==> src/rtl/sarray_store_unit.sv <==
// Store-side drain stage below the systolic array: buffers bottom-row beats and turns them into store writes.
// Optional row-order checking is enabled by defining SARRAY_STORE_ORDER_CHECK_EN (adds order_err_o).
module sarray_store_unit #(
  parameter int ADDR_WIDTH = 64,
  parameter int DATA_WIDTH = 512,
  parameter int CNT_WIDTH  = 6,
  parameter int FIFO_DEPTH = 4,
  parameter int ROW_SHIFT  = 8
) (
  input  logic                  clk,
  input  logic                  rst,
  input  logic                  cfg_valid_i,
  output logic                  cfg_ready_o,
  input  logic [ADDR_WIDTH-1:0] cfg_base_addr_i,
  input  logic [CNT_WIDTH:0]    cfg_rows_i,
  input  logic                  bot_valid_i,
  input  logic [CNT_WIDTH-1:0]  bot_cnt_i,
  input  logic [DATA_WIDTH-1:0] bot_data_i,
  output logic                  stall_o,
  output logic                  aw_valid_o,
  input  logic                  aw_ready_i,
  output logic [ADDR_WIDTH-1:0] aw_addr_o,
  output logic [DATA_WIDTH-1:0] aw_data_o,
  output logic                  busy_o,
  output logic                  done_o,
  output logic                  err_o
`ifdef SARRAY_STORE_ORDER_CHECK_EN
  ,
  output logic                  order_err_o
`endif
);

  localparam int PTR_W = $clog2(FIFO_DEPTH);
  typedef logic [PTR_W:0] ptr_t;
  localparam ptr_t                 PTR_ONE  = ptr_t'(1);
  localparam logic [CNT_WIDTH:0]   ROWS_ONE = (CNT_WIDTH+1)'(1);

  typedef enum logic [1:0] {S_IDLE, S_ACTIVE, S_DONE} state_t;

  state_t                r_state, w_state_nxt;
  logic [ADDR_WIDTH-1:0] r_base;
  logic [CNT_WIDTH:0]    r_rows;
  logic [CNT_WIDTH:0]    r_wr_cnt;
  ptr_t                  r_wr_ptr, r_rd_ptr;
  ptr_t                  w_occ;
  logic [ADDR_WIDTH-1:0] r_mem_addr [FIFO_DEPTH];
  logic [DATA_WIDTH-1:0] r_mem_data [FIFO_DEPTH];
  logic                  r_err;

  logic                  w_empty, w_full, w_pop;
  logic                  w_push_req, w_push, w_drop;
  logic                  w_cfg_take, w_last_pop, w_flush_err, w_order_err;
  logic [ADDR_WIDTH-1:0] w_push_addr;

  assign w_occ   = r_wr_ptr - r_rd_ptr;
  assign w_empty = (r_wr_ptr == r_rd_ptr);
  assign w_full  = (r_wr_ptr[PTR_W] != r_rd_ptr[PTR_W]) &&
                   (r_wr_ptr[PTR_W-1:0] == r_rd_ptr[PTR_W-1:0]);

  assign w_pop       = ~w_empty & aw_ready_i;
  assign w_push_req  = bot_valid_i && (r_state == S_ACTIVE);
  assign w_push      = w_push_req && (!w_full || w_pop);
  assign w_drop      = bot_valid_i && !w_push;
  assign w_cfg_take  = (r_state == S_IDLE) && cfg_valid_i;
  assign w_last_pop  = (r_state == S_ACTIVE) && w_pop && (r_wr_cnt == r_rows - ROWS_ONE);
  // Anything still queued (or arriving) when the last row is written is surplus.
  assign w_flush_err = w_last_pop && ((w_occ != PTR_ONE) || w_push);
  assign w_push_addr = r_base + (ADDR_WIDTH'(bot_cnt_i) << ROW_SHIFT);

`ifdef SARRAY_STORE_ORDER_CHECK_EN
  localparam logic [CNT_WIDTH-1:0] CNT_ONE = CNT_WIDTH'(1);
  logic [CNT_WIDTH-1:0] r_exp_cnt;

  assign w_order_err = w_push_req && (bot_cnt_i != r_exp_cnt);
  assign order_err_o = w_order_err;

  always_ff @(posedge clk) begin
    if (rst)             r_exp_cnt <= '0;
    else if (w_cfg_take) r_exp_cnt <= '0;
    else if (w_push)     r_exp_cnt <= r_exp_cnt + CNT_ONE;
  end
`else
  assign w_order_err = 1'b0;
`endif

  // NOTE: sequential state uses non-blocking assignments so every flop samples pre-edge values.
  always_ff @(posedge clk) begin
    if (rst) r_state <= S_IDLE;
    else     r_state <= w_state_nxt;
  end

  // NOTE: every output is given a default first so no path leaves a latch behind.
  always_comb begin
    w_state_nxt = r_state;
    cfg_ready_o = 1'b0;
    busy_o      = 1'b0;
    done_o      = 1'b0;
    unique case (r_state)
      S_IDLE: begin
        cfg_ready_o = 1'b1;
        if (cfg_valid_i) w_state_nxt = (cfg_rows_i == '0) ? S_DONE : S_ACTIVE;
      end
      S_ACTIVE: begin
        busy_o = 1'b1;
        if (w_last_pop) w_state_nxt = S_DONE;
      end
      S_DONE: begin
        done_o      = 1'b1;
        w_state_nxt = S_IDLE;
      end
      default: w_state_nxt = S_IDLE;
    endcase
  end

  always_ff @(posedge clk) begin
    if (rst) begin
      r_base   <= '0;
      r_rows   <= '0;
      r_wr_cnt <= '0;
    end else if (w_cfg_take) begin
      r_base   <= cfg_base_addr_i;
      r_rows   <= cfg_rows_i;
      r_wr_cnt <= '0;
    end else if ((r_state == S_ACTIVE) && w_pop) begin
      r_wr_cnt <= r_wr_cnt + ROWS_ONE;
    end
  end

  always_ff @(posedge clk) begin
    if (rst || w_last_pop) begin
      r_wr_ptr <= '0;
      r_rd_ptr <= '0;
    end else begin
      if (w_push) r_wr_ptr <= r_wr_ptr + PTR_ONE;
      if (w_pop)  r_rd_ptr <= r_rd_ptr + PTR_ONE;
    end
  end

  // NOTE: storage is not reset; the head is masked to zero while empty, so stale entries never show.
  always_ff @(posedge clk) begin
    if (w_push) begin
      r_mem_addr[r_wr_ptr[PTR_W-1:0]] <= w_push_addr;
      r_mem_data[r_wr_ptr[PTR_W-1:0]] <= bot_data_i;
    end
  end

  always_ff @(posedge clk) begin
    if (rst)                                     r_err <= 1'b0;
    else if (w_drop || w_flush_err || w_order_err) r_err <= 1'b1;
  end

  assign aw_valid_o = ~w_empty;
  assign aw_addr_o  = w_empty ? '0 : r_mem_addr[r_rd_ptr[PTR_W-1:0]];
  assign aw_data_o  = w_empty ? '0 : r_mem_data[r_rd_ptr[PTR_W-1:0]];
  assign stall_o    = (w_occ >= ptr_t'(FIFO_DEPTH - 1));
  assign err_o      = r_err;

endmodule

==> config.mk <==
export PLATFORM = ihp-sg13g2
export DESIGN_NAME = sarray_store_unit
export DESIGN_NICKNAME = d
export VERILOG_FILES = /design/src/rtl/sarray_store_unit.sv
export SDC_FILE = /design/constraint.sdc
export NUM_CORES = 2
export LEC_CHECK = 0
export ABC_AREA = 1
export BUFFER_PORTS_ARGS = -buffer_cell sg13g2_buf_2
export CORE_MARGIN = 18
export CORE_UTILIZATION = 55
export CTS_BUF_LIST = sg13g2_buf_2 sg13g2_buf_4 sg13g2_buf_8
export CTS_CLUSTER_DIAMETER = 100
export DETAILED_ROUTE_END_ITERATION = 7
export PLACE_DENSITY = 0.78
export SLEW_MARGIN = 25
export SYNTH_ARGS = -nofsm -noshare
export SYNTH_HDL_FRONTEND = slang
export SYNTH_SLANG_ARGS = --single-unit
==> constraint.sdc <==
create_clock -name clk -period 2.7 [get_ports clk]
set_input_delay 0.27 -clock clk [delete_from_list [all_inputs] [get_ports clk]]
set_output_delay 0.27 -clock clk [all_outputs]
set_load 0.02 [all_outputs]
==> ihp-sg13g2_excerpts/config.mk <==
# Some lines of ihp-sg13g2/config.mk
# The design's config.mk overrides what is set with ?=.
export DONT_USE_CELLS += \
sg13g2_lgcp_1 \
sg13g2_sighold \
sg13g2_slgcp_1 \
sg13g2_dfrbp_2
export CORE_MARGIN ?= 17.5
export PLACE_DENSITY ?= 0.65
export MIN_ROUTING_LAYER    ?= Metal2
export MAX_ROUTING_LAYER    ?= Metal5
==> ihp-sg13g2_excerpts/tech.lef <==
# Some lines of ihp-sg13g2/lef/sg13g2_tech.lef
LAYER Metal1
  TYPE ROUTING ;
  DIRECTION HORIZONTAL ;
  PITCH 0.42 ;
  WIDTH 0.16 ;
END Metal1
LAYER Metal2
  TYPE ROUTING ;
  DIRECTION VERTICAL ;
  PITCH 0.48 ;
  WIDTH 0.20 ;
END Metal2
LAYER Metal3
  TYPE ROUTING ;
  DIRECTION HORIZONTAL ;
  PITCH 0.42 ;
  WIDTH 0.20 ;
END Metal3
LAYER Metal4
  TYPE ROUTING ;
  DIRECTION VERTICAL ;
  PITCH 0.48 ;
  WIDTH 0.20 ;
END Metal4
LAYER Metal5
  TYPE ROUTING ;
  DIRECTION HORIZONTAL ;
  PITCH 0.42 ;
  WIDTH 0.20 ;
END Metal5
# Some lines of ihp-sg13g2/lef/sg13g2_stdcell.lef
SITE CoreSite
  CLASS CORE ;
  SIZE 0.48 BY 3.78 ;
END CoreSite
==> ihp-sg13g2_excerpts/setRC.tcl <==
# Some lines of ihp-sg13g2/setRC.tcl
# kohm/um and pF/um, for estimates until the routed wires are extracted.
set_layer_rc -layer Metal2 -resistance 2.53519E-03 -capacitance 1.69121E-04
set_layer_rc -layer Metal3 -resistance 1.54329E-03 -capacitance 1.82832E-04
set_layer_rc -layer Metal4 -resistance 6.31424E-04 -capacitance 1.66454E-04
set_layer_rc -layer Metal5 -resistance 6.84051E-04 -capacitance 8.57431E-05
set_wire_rc -signal -resistance 2.07259E-03 -capacitance 1.73072E-04
set_wire_rc -clock -resistance 2.48603E-03 -capacitance 1.44812E-04
==> ihp-sg13g2_excerpts/cells.lib <==
/* An excerpt, not the whole library; the values are those that the flow read. It holds, for a
   selection of cell families, the type with the most instances after synthesis. It also covers part
   of the worst setup path after synthesis. Some of that path's arcs have their delay table, in
   full. Everything else is left out. */
/* ihp-sg13g2/lib/sg13g2_stdcell_typ_1p20V_25C.lib */
library (sg13g2_stdcell_typ_1p20V_25C) {
  delay_model : table_lookup;
  capacitive_load_unit (1,pf);
  leakage_power_unit : "1pW";
  time_unit : "1ns";
  voltage_unit : "1V";
  input_threshold_pct_fall : 50;
  input_threshold_pct_rise : 50;
  nom_temperature : 25;
  nom_voltage : 1.2;
  output_threshold_pct_fall : 50;
  output_threshold_pct_rise : 50;
  slew_lower_threshold_pct_fall : 20;
  slew_lower_threshold_pct_rise : 20;
  slew_upper_threshold_pct_fall : 80;
  slew_upper_threshold_pct_rise : 80;
  operating_conditions (sg13g2_stdcell_typ_1p20V_25C) {
    process : 1;
    temperature : 25;
    voltage : 1.2;
  }
  lu_table_template (TIMING_DELAY_7x7ds1) {
    variable_1 : input_net_transition;
    variable_2 : total_output_net_capacitance;
  }
  cell (sg13g2_a21oi_1) {
    area : 9.072;
    cell_leakage_power : 114.477;
    pin (Y) {
      direction : "output";
      function : "!((A1*A2)+B1)";
    }
    pin (A1) {
      direction : "input";
      capacitance : 0.00301392;
      rise_capacitance : 0.00298592;
      fall_capacitance : 0.00304192;
    }
    pin (A2) {
      direction : "input";
      capacitance : 0.00304949;
      rise_capacitance : 0.00309582;
      fall_capacitance : 0.00300316;
    }
    pin (B1) {
      direction : "input";
      capacitance : 0.00287829;
      rise_capacitance : 0.0029488;
      fall_capacitance : 0.00280779;
    }
  }
  cell (sg13g2_buf_4) {
    area : 14.5152;
    pin (X) {
      direction : "output";
      function : "A";
      timing () {
        related_pin : "A";
        timing_sense : positive_unate;
        timing_type : combinational;
        cell_fall (TIMING_DELAY_7x7ds1) {
          index_1 ("0.0186, 0.0966, 0.174, 0.3294, 0.6408, 1.263, 2.5074");
          index_2 ("0.001, 0.0936, 0.156, 0.2592, 0.432, 0.72, 1.2");
          values ( \
            "0.0624446, 0.126646, 0.162059, 0.219971, 0.3164, 0.47678, 0.744084", \
            "0.0998451, 0.165055, 0.200625, 0.258456, 0.354944, 0.515315, 0.782426", \
            "0.124525, 0.191821, 0.227359, 0.285247, 0.381483, 0.541902, 0.809068", \
            "0.159644, 0.231784, 0.267445, 0.325087, 0.421314, 0.581694, 0.848629", \
            "0.206049, 0.287523, 0.324136, 0.381138, 0.476863, 0.636349, 0.903047", \
            "0.260422, 0.356317, 0.393672, 0.451581, 0.546171, 0.704788, 0.970741", \
            "0.316414, 0.433542, 0.476436, 0.536923, 0.632485, 0.792146, 1.05667" \
          );
        }
      }
    }
    pin (A) {
      direction : "input";
      capacitance : 0.00370215;
      rise_capacitance : 0.0038592;
      fall_capacitance : 0.00354511;
    }
  }
  cell (sg13g2_dfrbpq_1) {
    area : 48.9888;
    cell_leakage_power : 510.516;
    pin (Q) {
      direction : "output";
      function : "IQ";
    }
    pin (CLK) {
      direction : "input";
      capacitance : 0.00276968;
      rise_capacitance : 0.00296935;
      fall_capacitance : 0.00253673;
    }
    pin (D) {
      direction : "input";
      capacitance : 0.00141962;
      rise_capacitance : 0.00140953;
      fall_capacitance : 0.00142972;
    }
    pin (RESET_B) {
      direction : "input";
      capacitance : 0.00508666;
      rise_capacitance : 0.00509659;
      fall_capacitance : 0.00507838;
    }
    ff (IQ,IQN) {
      clear : "RESET_B'";
      clocked_on : "CLK";
      next_state : "D";
    }
  }
  cell (sg13g2_nand2_2) {
    area : 10.8864;
    pin (Y) {
      direction : "output";
      function : "!(A*B)";
      timing () {
        related_pin : "B";
        timing_sense : negative_unate;
        timing_type : combinational;
        cell_fall (TIMING_DELAY_7x7ds1) {
          index_1 ("0.0186, 0.0966, 0.174, 0.3294, 0.6408, 1.263, 2.5074");
          index_2 ("0.001, 0.0468, 0.078, 0.1296, 0.216, 0.36, 0.6");
          values ( \
            "0.0335398, 0.133185, 0.199677, 0.309473, 0.493418, 0.799786, 1.31017", \
            "0.0573555, 0.170153, 0.237361, 0.347459, 0.53152, 0.838136, 1.34871", \
            "0.0707263, 0.201703, 0.271956, 0.383336, 0.567648, 0.874229, 1.38559", \
            "0.0874377, 0.253501, 0.332187, 0.450887, 0.638709, 0.946017, 1.45676", \
            "0.109149, 0.33448, 0.431088, 0.567201, 0.771483, 1.08904, 1.60204", \
            "0.141235, 0.454795, 0.580609, 0.752435, 0.993675, 1.34648, 1.8855", \
            "0.190172, 0.620193, 0.797667, 1.02807, 1.33693, 1.76615, 2.37824" \
          );
        }
      }
    }
    pin (A) {
      direction : "input";
      capacitance : 0.00559162;
      rise_capacitance : 0.00568422;
      fall_capacitance : 0.00549903;
    }
    pin (B) {
      direction : "input";
      capacitance : 0.00571313;
      rise_capacitance : 0.00595231;
      fall_capacitance : 0.00547395;
    }
  }
  cell (sg13g2_nor2_1) {
    area : 7.2576;
    cell_leakage_power : 82.9235;
    pin (Y) {
      direction : "output";
      function : "!(A+B)";
    }
    pin (A) {
      direction : "input";
      capacitance : 0.00304068;
      rise_capacitance : 0.00301218;
      fall_capacitance : 0.00306918;
    }
    pin (B) {
      direction : "input";
      capacitance : 0.00291906;
      rise_capacitance : 0.00299277;
      fall_capacitance : 0.00284534;
    }
  }
  cell (sg13g2_xnor2_1) {
    area : 14.5152;
    pin (Y) {
      direction : "output";
      function : "!(A^B)";
      timing () {
        related_pin : "B";
        timing_sense : non_unate;
        timing_type : combinational;
        cell_rise (TIMING_DELAY_7x7ds1) {
          index_1 ("0.0186, 0.0966, 0.174, 0.3294, 0.6408, 1.263, 2.5074");
          index_2 ("0.001, 0.0234, 0.039, 0.0648, 0.108, 0.18, 0.3");
          values ( \
            "0.04714, 0.18021, 0.270233, 0.418857, 0.667403, 1.08137, 1.77114", \
            "0.0754391, 0.216223, 0.306536, 0.455278, 0.70431, 1.11826, 1.80917", \
            "0.0931871, 0.250497, 0.341779, 0.490536, 0.739384, 1.15429, 1.84316", \
            "0.117208, 0.310498, 0.410206, 0.56315, 0.812356, 1.22616, 1.91621", \
            "0.149833, 0.402467, 0.524303, 0.697577, 0.959387, 1.37655, 2.06584", \
            "0.191337, 0.52849, 0.685582, 0.903255, 1.20989, 1.66133, 2.36013", \
            "0.243792, 0.692733, 0.905899, 1.19166, 1.58563, 2.13011, 2.91259" \
          );
        }
      }
    }
    pin (A) {
      direction : "input";
      capacitance : 0.00562179;
      rise_capacitance : 0.00565498;
      fall_capacitance : 0.0055886;
    }
    pin (B) {
      direction : "input";
      capacitance : 0.00508831;
      rise_capacitance : 0.00510961;
      fall_capacitance : 0.00506701;
    }
  }
}
# --- Word-level counts from Yosys, hierarchy flattened ---
# Memories as Yosys holds them, arrays and structs flattened. A register that Yosys moved wholly into a read port is not among the register bits.
# Index checks and enable logic that the tools add are counted.
op_classes:
  magnitude_cmp: 1
  bitwise: 2
  n_eq_ne: 9
  n_mux: 15
  n_addsub: 6
  reduce_logical: 18
ops:
  columns: ["cell", "n"]
  rows:
  - ["$mux W512", 1]
  - ["$add A64 B14 Y64", 1]
  - ["$mux W64", 1]
  - ["$mux W2", 7]
  - ["$logic_and A1 B1 Y1", 8]
  - ["$add A7 B1 Y7 const B", 1]
  - ["$eq A7 B7 Y1", 1]
  - ["$logic_not A7 Y1", 1]
  - ["$sub A7 B1 Y7 const B", 1]
  - ["$add A3 B1 Y3 const B", 2]
  - ["$mux W1", 5]
  - ["$logic_or A1 B1 Y1", 4]
  - ["$ne A2 B2 Y1 const B", 2]
  - ["$pmux W2 S2", 1]
  - ["$eq A3 B3 Y1", 1]
  - ["$ge A3 B2 Y1 const B", 1]
  - ["$ne A3 B1 Y1 const B", 1]
  - ["$sub A3 B3 Y3", 1]
  - ["$eq A2 B1 Y1 const B", 1]
  - ["$eq A2 B2 Y1", 1]
  - ["$eq A2 B2 Y1 const B", 1]
  - ["$logic_not A1 Y1", 2]
  - ["$logic_not A2 Y1", 1]
  - ["$reduce_and A2 Y1", 1]
  - ["other kinds (4)", 4]
word_totals:
  wordCells: 60
  regBits: 87
  inputBits: 594
  ramBits: 2304
  out_inout_bits: 582
  memories: 2
memory_table:
  columns: ["memory", "words", "word_bits", "rd", "rd_clocked_by_memory_dff", "wr", "line", "rtl"]
  rows:
  - ["r_mem_data", 4, 512, 1, 1, 1, "47", "logic [DATA_WIDTH-1:0] r_mem_data [FIFO_DEPTH];"]
  - ["r_mem_addr", 4, 64, 1, 1, 1, "46", "logic [ADDR_WIDTH-1:0] r_mem_addr [FIFO_DEPTH];"]

# --- Longest topological paths before layout ---
depth:
  depth_word: 8
  depth_mapped: 24
  mapped_depth_nobuf: 21

# --- Worst setup path before layout ---
# Ideal clock, no wire load.
synth_timing:
  kind: "input -> register"
  from: "in bot_cnt_i[0]"
  to: "mem r_mem_addr[0][61]"
  setup_ps: 117
  required_time_ps: 2583
  arrival_time_ps: 2176
  path_buffers: 3
  path_slack_ps: 407
  path_stages: 23
  cell_sequence: "nand2_2 inv_4 a21oi_2 nand2_2 nand3_1 nand2_2 nand2_1 nand2_2 nand2_2 nand2_2 nand4_1 buf_4 nor3_2 nand4_1 buf_4 nor3_2 nand3_1 buf_4 nand3b_1 nor3_2 xnor2_1 nand2_2 nand2_2"
synth_via:
  elab_chain_len: 1
synth_rtl:
  columns: ["element", "line", "rtl"]
  rows:
  - ["from (decl)", "17", "input logic [CNT_WIDTH-1:0] bot_cnt_i,"]
  - ["$add A64 B14 Y64", "68", "assign w_push_addr = r_base + (ADDR_WIDTH'(bot_cnt_i) << ROW_SHIFT);"]
  - ["to (decl)", "46", null]
# Every way passes these cells.

# --- Worst setup path after layout ---
layout_timing:
  from: "reg r_base[8]"
  to: "mem r_mem_addr[3][48]"
layout_via:
  elab_chain_len: 1
layout_rtl:
  columns: ["element", "line", "rtl"]
  rows:
  - ["from (decl)", "41", "logic [ADDR_WIDTH-1:0] r_base;"]
  - ["from (signal assigned)", "121", "r_base <= cfg_base_addr_i;"]
  - ["$add A64 B14 Y64", "68", null]
# Every way passes these cells.

# --- Cells and area after synthesis, for the excerpt's cell types ---
synth_cell_usage:
  columns: ["cell", "n", "total_area_um2"]
  rows:
  - ["dfrbpq_1", 2393, 117230.2]
  - ["a21oi_1", 1838, 16674.3]
  - ["nor2_1", 1797, 13041.9]
  - ["xnor2_1", 45, 653.2]
  - ["nand2_2", 18, 196.0]
  - ["buf_4", 3, 43.5]
  - ["other types (23)", 7568, 58882.6]
  - ["total", 13662, 206721.8]

# --- Cell delays on the worst setup path before layout ---
# Ideal clock, no wire load.
synth_path_start:
  kind: "input -> register"
  input_arrival_ns: 0.2700
synth_path_arcs:
  columns: ["cell", "pins", "edges", "input_transition_ns", "load_pF", "cell_delay_ns"]
  rows:
  - ["nand2_2", "B->Y", "rise->fall", 0.0000, 0.0110, 0.0490]
  - ["inv_4", "A->Y", "fall->rise", 0.0530, 0.0114, 0.0320]
  - ["a21oi_2", "A1->Y", "rise->fall", 0.0255, 0.0106, 0.0591]
  - ["nand2_2", "A->Y", "fall->rise", 0.0511, 0.0056, 0.0359]
  - ["nand3_1", "A->Y", "rise->fall", 0.0334, 0.0080, 0.0919]
  - ["nand2_2", "A->Y", "fall->rise", 0.0943, 0.0080, 0.0522]
  - ["nand2_1", "A->Y", "rise->fall", 0.0411, 0.0055, 0.0567]
  - ["nand2_2", "A->Y", "fall->rise", 0.0520, 0.0108, 0.0447]
  - ["nand2_2", "A->Y", "rise->fall", 0.0408, 0.0085, 0.0513]
  - ["nand2_2", "A->Y", "fall->rise", 0.0488, 0.0109, 0.0440]
  - ["nand4_1", "A->Y", "rise->fall", 0.0440, 0.0036, 0.0863]
  - ["buf_4", "A->X", "fall->fall", 0.0879, 0.0221, 0.1105]
  - ["nor3_2", "C->Y", "fall->rise", 0.0339, 0.0139, 0.1096]
  - ["nand4_1", "A->Y", "rise->fall", 0.1281, 0.0036, 0.1126]
  - ["buf_4", "A->X", "fall->fall", 0.0931, 0.0334, 0.1210]
  - ["nor3_2", "C->Y", "fall->rise", 0.0420, 0.0139, 0.1123]
  - ["nand3_1", "A->Y", "rise->fall", 0.1268, 0.0036, 0.0934]
  - ["buf_4", "A->X", "fall->fall", 0.0802, 0.0085, 0.0972]
  - ["nand3b_1", "A_N->Y", "fall->fall", 0.0240, 0.0105, 0.1366]
  - ["nor3_2", "C->Y", "fall->rise", 0.1170, 0.0051, 0.0928]
  - ["xnor2_1", "B->Y", "rise->rise", 0.0835, 0.0227, 0.2060]
  - ["nand2_2", "A->Y", "rise->fall", 0.2161, 0.0055, 0.0801]
  - ["nand2_2", "A->Y", "fall->rise", 0.0601, 0.0014, 0.0310]
synth_path_end:
  arrival_time_ns: 2.1764
  required_time_ns: 2.5834
  path_slack_ns: 0.4070

==> out/summary.log <==
[clocking] CTS buffer count 381
[floorplan] starting density of the core 0.5547
[placed_design] detailed placement HPWL 375500 um
[synthesis] number of cells produced by synthesis 13660
[routing] DRC Markers 0
[clocking] CTS sink cnt 2393
[global_route] Total Routing Usage GR 0.1410
[synthesis] share of the synthesized area in compound gates (AO/OA/AOI/OAI) 0.1863
[hold_path] worst min-delay path category in -> reg
[setup_path] setup slack of the most critical reg-to-reg path 0.15 ns
[power_and_ir_drop] part of the total power dissipated in the clock network 0.208
[sta] total negative setup slack 0 ns
[global_route] initial antenna violation count 8
[routing] Metal2 layer wirelength in the final routing 242400 um
[setup_path] nature of the critical path endpoint flop
[setup_path] critical path fanouts, max 4
[synthesis] sequential-to-total area share from yosys stat 0.5671
[hold_path] hold-critical path endpoint r_wr_ptr[0]
[setup_path] crit start category flop
[sta] Final period util 0.9442
[global_route] total grt overflow 0
[setup_path] depth of the worst register-to-register path 27
[floorplan] horizontal die dimension 649.1 um
[floorplan] count of standard-cell rows 161
[global_route] maximum number of pins on one net before global-route repair 17
[final_layout] number of cells in the finished layout apart from fillers 18800
[sta] Peak Freq 392.2 MHz
[job] Max Cap Violations 0
[final_layout] area of the multi-input gates 72200 sq um
[synthesis] area fraction in and, or, nand and nor cells after synthesis 0.1539
[power_and_ir_drop] NetSw 21.43 mW
[placed_design] count of placed standard cells including taps 17790
[sta] number of hold violations in the final report 0
[sta] worst clock skew on the final layout 0.03321 ns
[power_and_ir_drop] sequential cell fraction of total power 0.611
[setup_path] Max stage delay cell, worst path sg13g2_dfrbpq_2
[synthesis] fraction of post-synthesis cell area in the top cell type by area 0.5671
[synthesis] cell types occupying the most area after synthesis sg13g2_dfrbpq_1 57%, sg13g2_a21oi_1 8.1%, sg13g2_o21ai_1 7.5%, sg13g2_nor2_1 6.3%, sg13g2_nand2_1 6.1%
[routing] mean number of vias per cell 5.551
[power_and_ir_drop] Peak supply drop 0.01028 V
[run_status] run status finished with violations
[placed_design] placed cell areas 240000 sq um
[setup_path] Crit path arrival time 2.97 ns
[routing] total length of routed wires 481500 um
[synthesis] area leader, netlist sg13g2_dfrbpq_1
[setup_path] Largest stage delay, worst path 0.20 ns
[routing] total Metal3 wirelength after detailed routing 210000 um
[clocking] latest clock arrival within the worst-skew pair 0.55 ns
[sta] fin crit period 2.549 ns
[setup_path] Required @ worst endpoint 3.12 ns
[routing] DR pass1 iterations 5
[routing] Routed wire per std cell 25.60 um
[sta] worst slew margin relative to its limit 0.7719
[floorplan] Chip Height 649.1 um
[final_layout] area growth from synthesis to final layout 25.81%
[power_and_ir_drop] share of total power consumed by net switching 0.2227
[clocking] Clk Tree Root Cell sg13g2_buf_8
[sta] number of max-fanout violations in the final report 1
[final_layout] area occupied by registers 117200 sq um
[synthesis] xor and xnor fraction of the mapped netlist area 0.003651
[synthesis] total of warnings raised by yosys 1
[synthesis] post-synthesis register bit count 2393
[floorplan] Well Taps 0
[sta] transition at the pin with the smallest max-transition slack 0.5719 ns
[synthesis] largest family of logic cells by synthesized area compound AO/OA/AOI/OAI gates
[clocking] clock-pin transition on the worst setup and hold timing paths 0.03 ns
[setup_path] Top cell by count, worst path sg13g2_buf_1
[routing] routed length on Metal4 28390 um
[routing] vias post-DR 104400
[final_layout] fraction of layout cells with a size suffix above 1 0.1081
[synthesis] Mapped Area 206700 sq um
[synthesis] multiplexer share of the synthesized area 0.005091
[run_status] failing checks fanout limit
[clocking] number of levels in the clock H-tree 6
[floorplan] Die Outline Area 421300 sq um
[setup_path] reg-to-reg endpoint r_mem_addr[3][48]
[floorplan] number of I/O pins 1176
[setup_path] R2R Path Start r_base[8]
[clocking] clock buffer depth 4
[power_and_ir_drop] share of total power in combinational logic 0.181
[floorplan] area of the placeable core 372700 sq um
[final_layout] number of fill cells in the layout 17260
[power_and_ir_drop] internal portion of total power 74.82 mW
[routing] initial drt markers 7050
[routing] ANT nets after route 0
[hold_path] hold wc startpoint bot_valid_i
[sta] WHS 0.1985 ns
[clocking] TritonCTS clock tree built
[placed_design] number of port buffers 1175
[placed_design] last weighted congestion value of the routability-driven placer 0.5869
[power_and_ir_drop] cell area power density 370.1 nW/um^2
[sta] setup violators final 0
[final_layout] fraction of the core area covered by cells at the end of the flow 0.6978
[global_route] via count of the first global-routing pass 102000
[global_route] first-pass GRT wire length 721200 um
[synthesis] synth cell count leaders 2393 x sg13g2_dfrbpq_1, 1838 x sg13g2_a21oi_1, 1797 x sg13g2_nor2_1
[synthesis] prevailing post-synth register cell sg13g2_dfrbpq_1
[final_layout] fin area 260100 sq um
[power_and_ir_drop] leakage power 8666 nW
[synthesis] average size of a mapped cell 15.13 sq um
[synthesis] number of distinct standard cells referenced by the synthesized netlist 29
[hold_path] cell count of the worst hold path 6
[synthesis] most repeated cell in the gate-level netlist after synthesis sg13g2_dfrbpq_1
[sta] final count of pins violating max slew 0
[final_layout] Total Nets Final 19370
[setup_path] Worst Setup Path Type reg -> reg
==> critical path, delay by kind of cell (launching register included) <==
family,cells,cell delay [ns]
buffers and inverters,11,0.87
AOI/OAI and AO/OA,2,0.14
and+or+nand+nor,14,1.23
DFF,1,0.20
==> how the worst max path moves through the flow <==
stage                 start                 to  slack, ns  cells past startpoint
2_1_floorplan  bot_cnt_i[0]  r_mem_addr[0][61]       0.41                     23
3_3_place_gp   bot_cnt_i[0]  r_mem_addr[1][61]      -0.02                     21
3_5_place_dp   bot_cnt_i[0]  r_mem_addr[2][61]      -0.03                     21
4_1_cts         r_wr_ptr[1]     aw_data_o[147]      0.003                     12
5_1_grt           r_base[8]  r_mem_addr[3][48]      -0.05                     27
6_report          r_base[8]  r_mem_addr[3][48]       0.15                     27
==> metrics by stage <==
stage | power, mW | setup slack, ns
after floorplan | 69.11 | 0.4070
after CTS | 95.74 | 0.002607
after detailed placement | 75.47 | -0.03159
final | 96.27 | 0.1506
after global routing | 99.78 | -0.04621
after global placement | 74.85 | -0.01670
==> registers in the layout, summed over array words and instances, names as in the netlist, named ones only <==
signal      flops
r_wr_ptr        3
r_state         2
r_rd_ptr        3
r_mem_data   2048
r_wr_cnt        7
r_mem_addr    256
err_o           1
r_base         64
r_rows          7
==> repair_timing <==
action / 4_1_cts / 5_1_grt
hold endpoints to repair: 2128 / 6
pin swaps: 1 / 28
gates resized for setup: 29 / 248
setup endpoints to repair: 309 / 600
setup buffers: 0 / 18
gates cloned: 0 / 0
hold buffers: 589 / 2
==> power by group through the flow <==
| stage | Combinational [mW] | Sequential [mW] | Clock, mW |
|---|---|---|---|
| floorplan | 10.6 | 58.5 | 0 |
| global placement | 15.9 | 59.0 | 0 |
| finish | 17.5 | 58.8 | 20.0 |
| detailed placement | 16.3 | 59.2 | 0 |
| global route | 19.3 | 59.2 | 21.3 |
| CTS | 17.0 | 58.8 | 20.0 |
==> area by class of cell <==
type,instances,share of cell area
clock inverter,3,0.00008371
multi-input combinational,8440,0.2776
timing repair buffer,3403,0.1313
tie,2393,0.06677
clock buffer,401,0.03637
sequential,2393,0.4508
antenna,3,0.00006278
inverter,1768,0.03704
==> layer usage <==
layer | share of wire | track usage | vias up
Metal4 | 0.059 | 0.009433 | 57
Metal3 | 0.44 | 0.2259 | 3569
Metal5 | 0.0013 | 0.0004431 | -
Metal1 | - | - | 53740
Metal2 | 0.50 | 0.3393 | 47020
==> cells in the final DEF (no fill, tap or decap), types with 591 or more instances in the layout <==
master	count
sg13g2_tiehi	2393
sg13g2_dfrbpq_1	2388
sg13g2_a21oi_1	1838
sg13g2_nor2_1	1790
sg13g2_inv_1	1766
sg13g2_nand2_1	1727
sg13g2_o21ai_1	1713
sg13g2_buf_2	1477
sg13g2_buf_1	1226
sg13g2_dlygate4sd3_1	591
==> logic make-up after synthesis <==
| family | Yosys count |
|---|---|
| simple gates | 4199 |
| other cells | 1 |
| buf+inv | 2828 |
| compound gates | 4131 |
| xor+xnor | 52 |
| flops | 2393 |
| mux | 58 |
Note: power is estimated with default switching activity, not from simulation.
